`src/rtl/neuron_seq.sv`:
```
// neuron_seq: single fixed-point neuron. Multiplies N_IN signed Q1.6 samples by
// stored Q1.6 weights, accumulates, rescales, adds a bias, saturates to 8 bits
// and optionally applies ReLU.
//
// Ports
//   clk, rst             clock, synchronous active-high reset
//   cfg_we/cfg_bias      config write strobe; target is the bias (1) or weight[cfg_addr] (0)
//   cfg_addr, cfg_data   weight index and signed Q1.6 value
//   cfg_err              one-cycle pulse when a config write is rejected
//   in_valid/in_ready    sample handshake, in_data signed Q1.6
//   out_valid/out_ready  result handshake, out_data signed Q1.6, out_ovf saturation flag
//
// state | meaning
// IDLE  | waiting for the first sample; config writes allowed
// ACC   | accumulating samples 1..N_IN-1
// FIN   | rescale, add bias, saturate, register result
// OUT   | presenting result until out_ready
module neuron_seq #(
   parameter int N_IN = 8,
   parameter int FRAC = 6,
   parameter int RELU = 0,
   localparam int AW = (N_IN > 1) ? $clog2(N_IN) : 1
) (
   input  logic          clk,
   input  logic          rst,
   input  logic          cfg_we,
   input  logic          cfg_bias,
   input  logic [AW-1:0] cfg_addr,
   input  logic [7:0]    cfg_data,
   output logic          cfg_err,
   input  logic          in_valid,
   input  logic [7:0]    in_data,
   output logic          in_ready,
   output logic          out_valid,
   output logic [7:0]    out_data,
   output logic          out_ovf,
   input  logic          out_ready
);

   localparam int ACCW = 16 + $clog2(N_IN);

   typedef enum logic [1:0] {IDLE, ACC, FIN, OUT} state_t;

   state_t state, state_nx;

   logic signed [7:0]      weight [N_IN];
   logic signed [7:0]      bias;
   logic signed [ACCW-1:0] acc;
   logic [AW-1:0]          cnt;

   logic                   accept;
   logic                   last;
   logic                   cfg_ok;
   logic                   addr_bad;
   logic signed [15:0]     prod;
   logic signed [ACCW-1:0] prod_ext;
   logic signed [ACCW:0]   r_full;
   logic signed [7:0]      r_sat;
   logic                   r_ovf;
   logic signed [7:0]      r_fin;

   // state register
   always_ff @(posedge clk) begin
      if (rst) state <= IDLE;
      else     state <= state_nx;
   end

   // next-state logic
   always_comb begin
      state_nx = state;
      unique case (state)
         IDLE: if (accept) state_nx = (N_IN == 1) ? FIN : ACC;
         ACC:  if (accept && last) state_nx = FIN;
         FIN:  state_nx = OUT;
         OUT:  if (out_valid && out_ready) state_nx = IDLE;
         default: state_nx = IDLE;
      endcase
   end

   // outputs decoded from state
   always_comb begin
      in_ready = (state == IDLE) || (state == ACC);
   end

   assign accept   = in_valid && in_ready;
   assign last     = (32'(cnt) == N_IN - 1);
   // cnt is 0 in IDLE, so the same index serves the first product
   assign prod     = weight[cnt] * $signed(in_data);
   assign prod_ext = ACCW'(prod);

   // the address only matters for weight writes
   assign addr_bad = !cfg_bias && (32'(cfg_addr) >= N_IN);
   assign cfg_ok   = cfg_we && (state == IDLE) && !addr_bad;

   // one bit of headroom so the bias add cannot wrap before saturation
   assign r_full = (ACCW+1)'(acc >>> FRAC) + (ACCW+1)'(bias);

   always_comb begin
      r_sat = r_full[7:0];
      r_ovf = 1'b0;
      if (r_full > 127) begin
         r_sat = 8'sd127;
         r_ovf = 1'b1;
      end else if (r_full < -128) begin
         r_sat = -8'sd128;
         r_ovf = 1'b1;
      end
      r_fin = r_sat;
      if (RELU != 0 && r_sat[7]) r_fin = 8'sd0;
   end

   always_ff @(posedge clk) begin
      if (rst) begin
         for (int i = 0; i < N_IN; i++) weight[i] <= '0;
         bias      <= '0;
         acc       <= '0;
         cnt       <= '0;
         cfg_err   <= 1'b0;
         out_valid <= 1'b0;
         out_data  <= '0;
         out_ovf   <= 1'b0;
      end else begin
         cfg_err <= cfg_we && !cfg_ok;
         if (cfg_ok) begin
            if (cfg_bias) bias <= cfg_data;
            else          weight[cfg_addr] <= cfg_data;
         end

         if (state == IDLE && accept) begin
            acc <= prod_ext;
            cnt <= (N_IN == 1) ? '0 : AW'(1);
         end else if (state == ACC && accept) begin
            acc <= acc + prod_ext;
            cnt <= last ? '0 : cnt + AW'(1);
         end

         if (state == FIN) begin
            out_data <= r_fin;
            out_ovf  <= r_ovf;
         end

         // out_valid rises one cycle into OUT, giving a two-cycle result latency
         if (state == OUT) begin
            if (!out_valid)     out_valid <= 1'b1;
            else if (out_ready) begin
               out_valid <= 1'b0;
               cnt       <= '0;
            end
         end
      end
   end

endmodule
```
`config.mk`:
```
export PLATFORM = ihp-sg13g2
export DESIGN_NAME = neuron_seq
export DESIGN_NICKNAME = d
export VERILOG_FILES = /design/src/rtl/neuron_seq.sv
export SDC_FILE = /design/constraint.sdc
export NUM_CORES = 1
export LEC_CHECK = 0
export ABC_CLOCK_PERIOD_IN_PS = 6500
export BUFFER_PORTS_ARGS = -buffer_cell sg13g2_buf_2
export CAP_MARGIN = 15
export CELL_PAD_IN_SITES_DETAIL_PLACEMENT = 0
export CELL_PAD_IN_SITES_GLOBAL_PLACEMENT = 1
export CORE_AREA = 20 20 199 238
export CTS_BUF_LIST = sg13g2_buf_16
export DETAILED_ROUTE_END_ITERATION = 10
export DIE_AREA = 0 0 219 258
export GPL_TIMING_DRIVEN = 1
export PLACE_DENSITY_LB_ADDON = 0.1
export SLEW_MARGIN = 0
export SYNTH_ARGS = -nofsm -noshare
export SYNTH_HDL_FRONTEND = slang
export SYNTH_SLANG_ARGS = --single-unit
```
`constraint.sdc`:
```
create_clock -name clk -period 6.5 [get_ports clk]
set_clock_uncertainty 0.1 [all_clocks]
set_input_delay 0.975 -clock clk [delete_from_list [all_inputs] [get_ports clk]]
set_output_delay 0.975 -clock clk [all_outputs]
set_load 0.02 [all_outputs]
```
* Word-level counts from Yosys, hierarchy flattened
Memory sizes are Yosys's and may differ from the RTL's. A register that Yosys moved wholly into a read port is not among the register bits. Cells that the tools add are included.
Storage, ports and cells: flip-flop bits (word level) 43, bits in latches 0, bits in writable memories 64, bits in read-only memories 0, input port bits 25, output and inout bits 12, word-level logic and storage cells 64, memories 1
Cells by class: $add $sub $neg 3, multipliers 1, div/mod/pow operators 0, order comparisons 2, equality and inequality tests 7, shift operators 0, muxes and demuxes 28, bitwise operators 0, reductions and logical operators 14
Memory list:
- weight | depth 8, width 8, read ports 1, clocked after Yosys merged registers in 1, write ports 8, line 46 | logic signed [7:0] weight [N_IN];
Operators with widths (number):
- 19-bit two-way mux | 2
- 3-bit two-way mux | 8
- 8-bit two-way mux | 3
- 19-bit by 16-bit adder with 19-bit output | 1
- 8-bit by 8-bit multiplier with 16-bit output | 1
- 13-bit by 8-bit adder with 14-bit output | 1
- 14-bit by 8-bit > comparator with 1-bit output, second input constant | 1
- 14-bit by 8-bit less-than comparator with 1-bit output, second input constant | 1
- 1-bit two-way mux | 11
- 2-bit case mux with 4 select lines | 1
- 8-bit OR reduction | 1
- 1-bit logical AND | 7
- 2-bit two-way mux | 3
- 2-bit inequality test, second input constant | 3
- 2-bit == test, second input constant | 2
- 3-bit by 1-bit adder with 3-bit output, second input constant | 1
- 3-bit == test, second input constant | 1
- 3-bit AND reduction | 1
- 2-bit by 1-bit == test with 1-bit output, second input constant | 1
- 2-bit zero test | 1
- 2-bit AND reduction | 1
- 2-bit nonzero test | 1
- 1-bit zero test | 1
- 1-bit logical OR | 1

* Depth between registers and ports, before layout
depth in word-level cells 10, depth in mapped cells 33, mapped depth without buffers 24

* Worst setup path before layout
OpenSTA, ideal clock, no wires.
kind input to register, from in in_data[1], to reg acc[17], setup time 129 ps, data arrival time 4240 ps, data required time 6271 ps, path slack 2031 ps, cell stages on the path 28, path buffers 8, cells stage by stage buf_1 -> buf_1 -> buf_1 -> nand4_1 -> buf_2 -> and3_1 -> o21ai_1 -> a21o_1 -> and4_1 -> or2_1 -> buf_1 -> a22oi_1 -> buf_2 -> a221oi_1 -> o21ai_1 -> buf_2 -> o21ai_1 -> o21ai_1 -> nand2_1 -> mux2_1 -> a21oi_1 -> xnor2_1 -> nand3_1 -> buf_2 -> mux2_1 -> and4_1 -> a221oi_1 -> o21ai_1
Between the ends: word-level cells in the longest chain between the ends 4
RTL lines:
- from (decl) | line 32 | input logic [7:0] in_data,
- 8-bit by 8-bit multiplier with 16-bit output (*) | line 88 | assign prod = weight[cnt] * $signed(in_data);
- 19-bit by 16-bit adder with 19-bit output | line 133 | acc <= acc + prod_ext;
- 19-bit two-way mux | line 132 | end else if (state == ACC && accept) begin
- 19-bit two-way mux (*) | line 129 | if (state == IDLE && accept) begin
- to (signal assigned) | line 130 | acc <= prod_ext;
- to (signal assigned) | line 133
- to (decl) | line 48 | logic signed [ACCW-1:0] acc;
Mark *: on every way between the ends. The rest lies on a longest branch, timed or not. The select of a mux whose other input is x is not followed. A chain may end at the register's enable or synchronous reset.

==> out/summary.log <==
INFO  min_path       hold_class=reg -> reg
INFO  pwr            vdd_drop_max=4070uV
INFO  timing         final_period_minus_worst_setup_slack=5.34ns
INFO  timing         finalCritPeriodShare=82.1%
INFO  timing         slew_violations=0
INFO  setup_path     endpoint_kind=register
INFO  route          vias_per_instance=6.17
INFO  setup_path     critical_path_peak_fanout=8
INFO  grt            antenna_found_initial=0
INFO  grt            grt_overflow_total=0
INFO  floorplanning  initial_utilization=49.2%
INFO  setup_path     timing.critical_path.arrival=5.34ns
INFO  route          detailedRoute.firstIterationViolations=538
INFO  placed_design  last_weighted_congestion_value_of_the_routability_driven_placer=0.501
INFO  clock_network  clock_sink_count=107
INFO  setup_path     worst-setup-path-type=reg -> reg
INFO  synth          yosysTopAreaCellShare=28.2%
INFO  finish         net_total_in_the_final_layout=1,560
INFO  timing         fin_hold_ws=0.199ns
INFO  clock_network  cts_htree_levels=4
INFO  synth          synth.yosys.warnings=1
INFO  grt            groute.usage.overall=8.69%
INFO  synth          synth_area_per_cell=13.2squm
INFO  pwr            seq_power_share=52.5%
INFO  timing         slew_headroom=69.2%
INFO  floorplanning  floorplan.tapcells=0
INFO  route          drt-pass1-iter-count=5
INFO  pwr            power.switching=0.000365W
INFO  placed_design  hpwl=29,100um
INFO  synth          post_synth_main_area_contributors=sg13g2_dfrbpq_1 (28%), sg13g2_mux2_1 (8.3%), sg13g2_xnor2_1 (7.0%)
INFO  timing         setup_repair_after_global_routing_missed_its_margin=no
INFO  floorplanning  floorplan.die_area=56,500squm
INFO  grt            first_global_vias=9,329
INFO  grt            grt_start_max_net_pins=17
INFO  run_status     failed_checks=max-fanout violations
INFO  synth          post_synth_num_cell_types=38
INFO  floorplanning  placement_rows=56
INFO  clock_network  clock_path_buffers=2
INFO  synth          synth_area=18,600squm
INFO  finish         diode_insertion_count_for_antenna_repair=0
INFO  finish         layout_commonest_cell=sg13g2_nand2_1
INFO  route          antenna_violating_nets_post_route=0
INFO  pwr            pwr_density_cell=88.7nW/um^2
INFO  clock_network  clock_latency=0.22ns
INFO  floorplanning  area_of_the_core=37,800squm
INFO  synth          synth_ff_type=sg13g2_dfrbpq_1
INFO  finish         most-common-layout-cells=sg13g2_nand2_1 (164), sg13g2_o21ai_1 (133), sg13g2_dfrbpq_1 (107), sg13g2_tiehi (107), sg13g2_nor2_1 (104)
INFO  timing         slew_at_the_pin_with_the_worst_max_slew_slack=0.771ns
INFO  route          wirelength=36,200um
INFO  pwr            sw_frac_of_total=20.6%
INFO  timing         fmax=187MHz
INFO  pwr            comb_power_share=15.0%
INFO  finish         share_of_layout_cells_above_drive_strength_1=4.10%
INFO  grt            wire_length_of_the_first_global_routing_pass=58,900um
INFO  synth          synth.yosys.seq_area_share=28.2%
INFO  clock_network  tritoncts=built
INFO  synth          synth_largest_area_cell=sg13g2_dfrbpq_1
INFO  timing         report.final.hold_viol_count=0
INFO  clock_network  ctsRootBufferMaster=sg13g2_buf_16
INFO  floorplanning  io_pins=37
INFO  pwr            clock_power_share=32.5%
INFO  clock_network  cts_made_buffers=17
INFO  timing         setup-violations-final=0
INFO  synth          synthesis.instances=1,409
INFO  floorplanning  die_h=258um
INFO  clock_network  cts_setup_buffers=0
INFO  clock_network  postCtsHoldBufs=0
INFO  placed_design  buffer_ports.inserted=36
INFO  run            max_cap_viol_count=0
INFO  floorplanning  chipWidth=219um
INFO  setup_path     crit_required=6.50ns
INFO  clock_network  clk_pin_slew_worst_paths=0.03ns
INFO  pwr            cell_internal_power=0.00140W
INFO  finish         area.growth.synth_to_final=7.35%
INFO  run_status     status=finished, violations left
INFO  clock_network  ctsResizeCount=0
INFO  route          wire_per_inst=23.5um
INFO  route          route.vias.total=9,492
INFO  pwr            p_leak=1180nW
INFO  route          drt_drc_violations_left=0
INFO  timing         fanout_violations=1
INFO  synth          yosys_register_bits=107
INFO  setup_path     element_type_at_the_critical_path_start=register
INFO  timing         final.setup.tns=0ns
==> metal layers <==
layer | wire length, um | track usage [%] | share of wire, % | vias up
Metal1 | - | - | - | 5024
Metal2 | 20400 | 23.4 | 56 | 4305
Metal3 | 14900 | 12.6 | 41 | 163
Metal4 | 818 | 0.0393 | 2.3 | 0
Metal5 | 0 | 0 | 0 | -
==> power by group through the flow <==
stage / registers [W] / logic (W) / clock network [W]
5_1_grt: 0.000930 / 0.000296 / 0.000608
6_report: 0.000929 / 0.000265 / 0.000576
3_3_place_gp: 0.000936 / 0.000261 / 0
4_1_cts: 0.000929 / 0.000264 / 0.000586
3_5_place_dp: 0.000936 / 0.000262 / 0
2_1_floorplan: 0.000926 / 0.000224 / 0
==> cell type report <==
type | instances | area (sq um)
fillers | 2313 | 17800
multi-input cells | 1116 | 11800
clock buffers | 17 | 771
clock inverters | 5 | 27.2
inverters | 47 | 256
repair buffers | 139 | 1070
tie cells | 107 | 777
flip-flops and latches | 107 | 5240
==> worst paths after layout <==
| path | from | to | slack (ns) | cells after the start |
|---|---|---|---|---|
| max | cnt[0]$_SDFF_PP0_ | acc[18]$_SDFFE_PP0P_ | 1.16 | 24 |
| min | out_data[2]$_SDFFE_PP0P_ | out_data[2]$_SDFFE_PP0P_ | 0.20 | 2 |
| max reg2reg | cnt[0]$_SDFF_PP0_ | acc[18]$_SDFFE_PP0P_ | 1.16 | 24 |
| min reg2reg | out_data[2]$_SDFFE_PP0P_ | out_data[2]$_SDFFE_PP0P_ | 0.20 | 2 |
==> registers in the layout, indices dropped and copies added, names as in the netlist <==
signal / count
weight: 64
acc: 19
bias: 8
out_data: 8
cnt: 3
state: 2
cfg_err: 1
out_ovf: 1
out_valid: 1
==> stage by stage <==
step | instances | total power (W) | utilization, % | area [sq um] | setup slack (ns)
floorplan | 1515 | 0.00115 | - | 19400 | 2.03
global placement | 1516 | 0.00120 | 50.7 | 19200 | 1.26
detailed placement | 1516 | 0.00120 | 50.7 | 19200 | 1.21
CTS | 1538 | 0.00178 | 52.8 | 20000 | 1.19
global route | 1538 | 0.00183 | 52.8 | 20000 | 0.593
finish | 1538 | 0.00177 | 52.8 | 20000 | 1.16
==> critical path: stages (launching register included) <==
cell and delay, ns:
sg13g2_dfrbpq_1 0.24, sg13g2_buf_1 0.26, sg13g2_nand2b_1 0.14, sg13g2_nor2_1 0.07, sg13g2_nor4_1 0.64, sg13g2_nand4_1 0.52, sg13g2_and3_1 0.19, sg13g2_o21ai_1 0.18
sg13g2_nand3_1 0.18, sg13g2_and4_1 0.13, sg13g2_or2_1 0.16, sg13g2_a22oi_1 0.22, sg13g2_a221oi_1 0.16, sg13g2_o21ai_1 0.29, sg13g2_a21oi_1 0.13, sg13g2_o21ai_1 0.21
sg13g2_nand2_1 0.11, sg13g2_mux2_1 0.14, sg13g2_a21oi_1 0.08, sg13g2_xnor2_1 0.21, sg13g2_nand3_1 0.28, sg13g2_o21ai_1 0.20, sg13g2_a22oi_1 0.15, sg13g2_nor4_2 0.10
sg13g2_or3_1 0.12
==> Yosys cell counts, types with 29 or more instances <==
library cell     number
sg13g2_a21oi_1       91
sg13g2_a22oi_1       41
sg13g2_and2_1        47
sg13g2_buf_1        108
sg13g2_dfrbpq_1     107
sg13g2_inv_1         47
sg13g2_mux2_1        85
sg13g2_nand2_1      164
sg13g2_nand2b_1      58
sg13g2_nand3_1       39
sg13g2_nor2_1       104
sg13g2_nor2b_1       51
sg13g2_nor3_1        38
sg13g2_o21ai_1      133
sg13g2_xnor2_1       90
sg13g2_xor2_1        29
==> cells by family (layout without fill, tap and decap cells) <==
kind of cell | after synthesis | after routing | share of synthesized area (%)
mux | 92 | 92 | 9.73
simple gates | 590 | 590 | 27.5
compound gates | 315 | 315 | 17.0
xor+xnor | 119 | 119 | 9.29
flops | 107 | 107 | 28.2
buf+inv | 185 | 208 | 8.24
other cells | 1 | 107 | 0.0391
(Power assumes the default switching activity.)
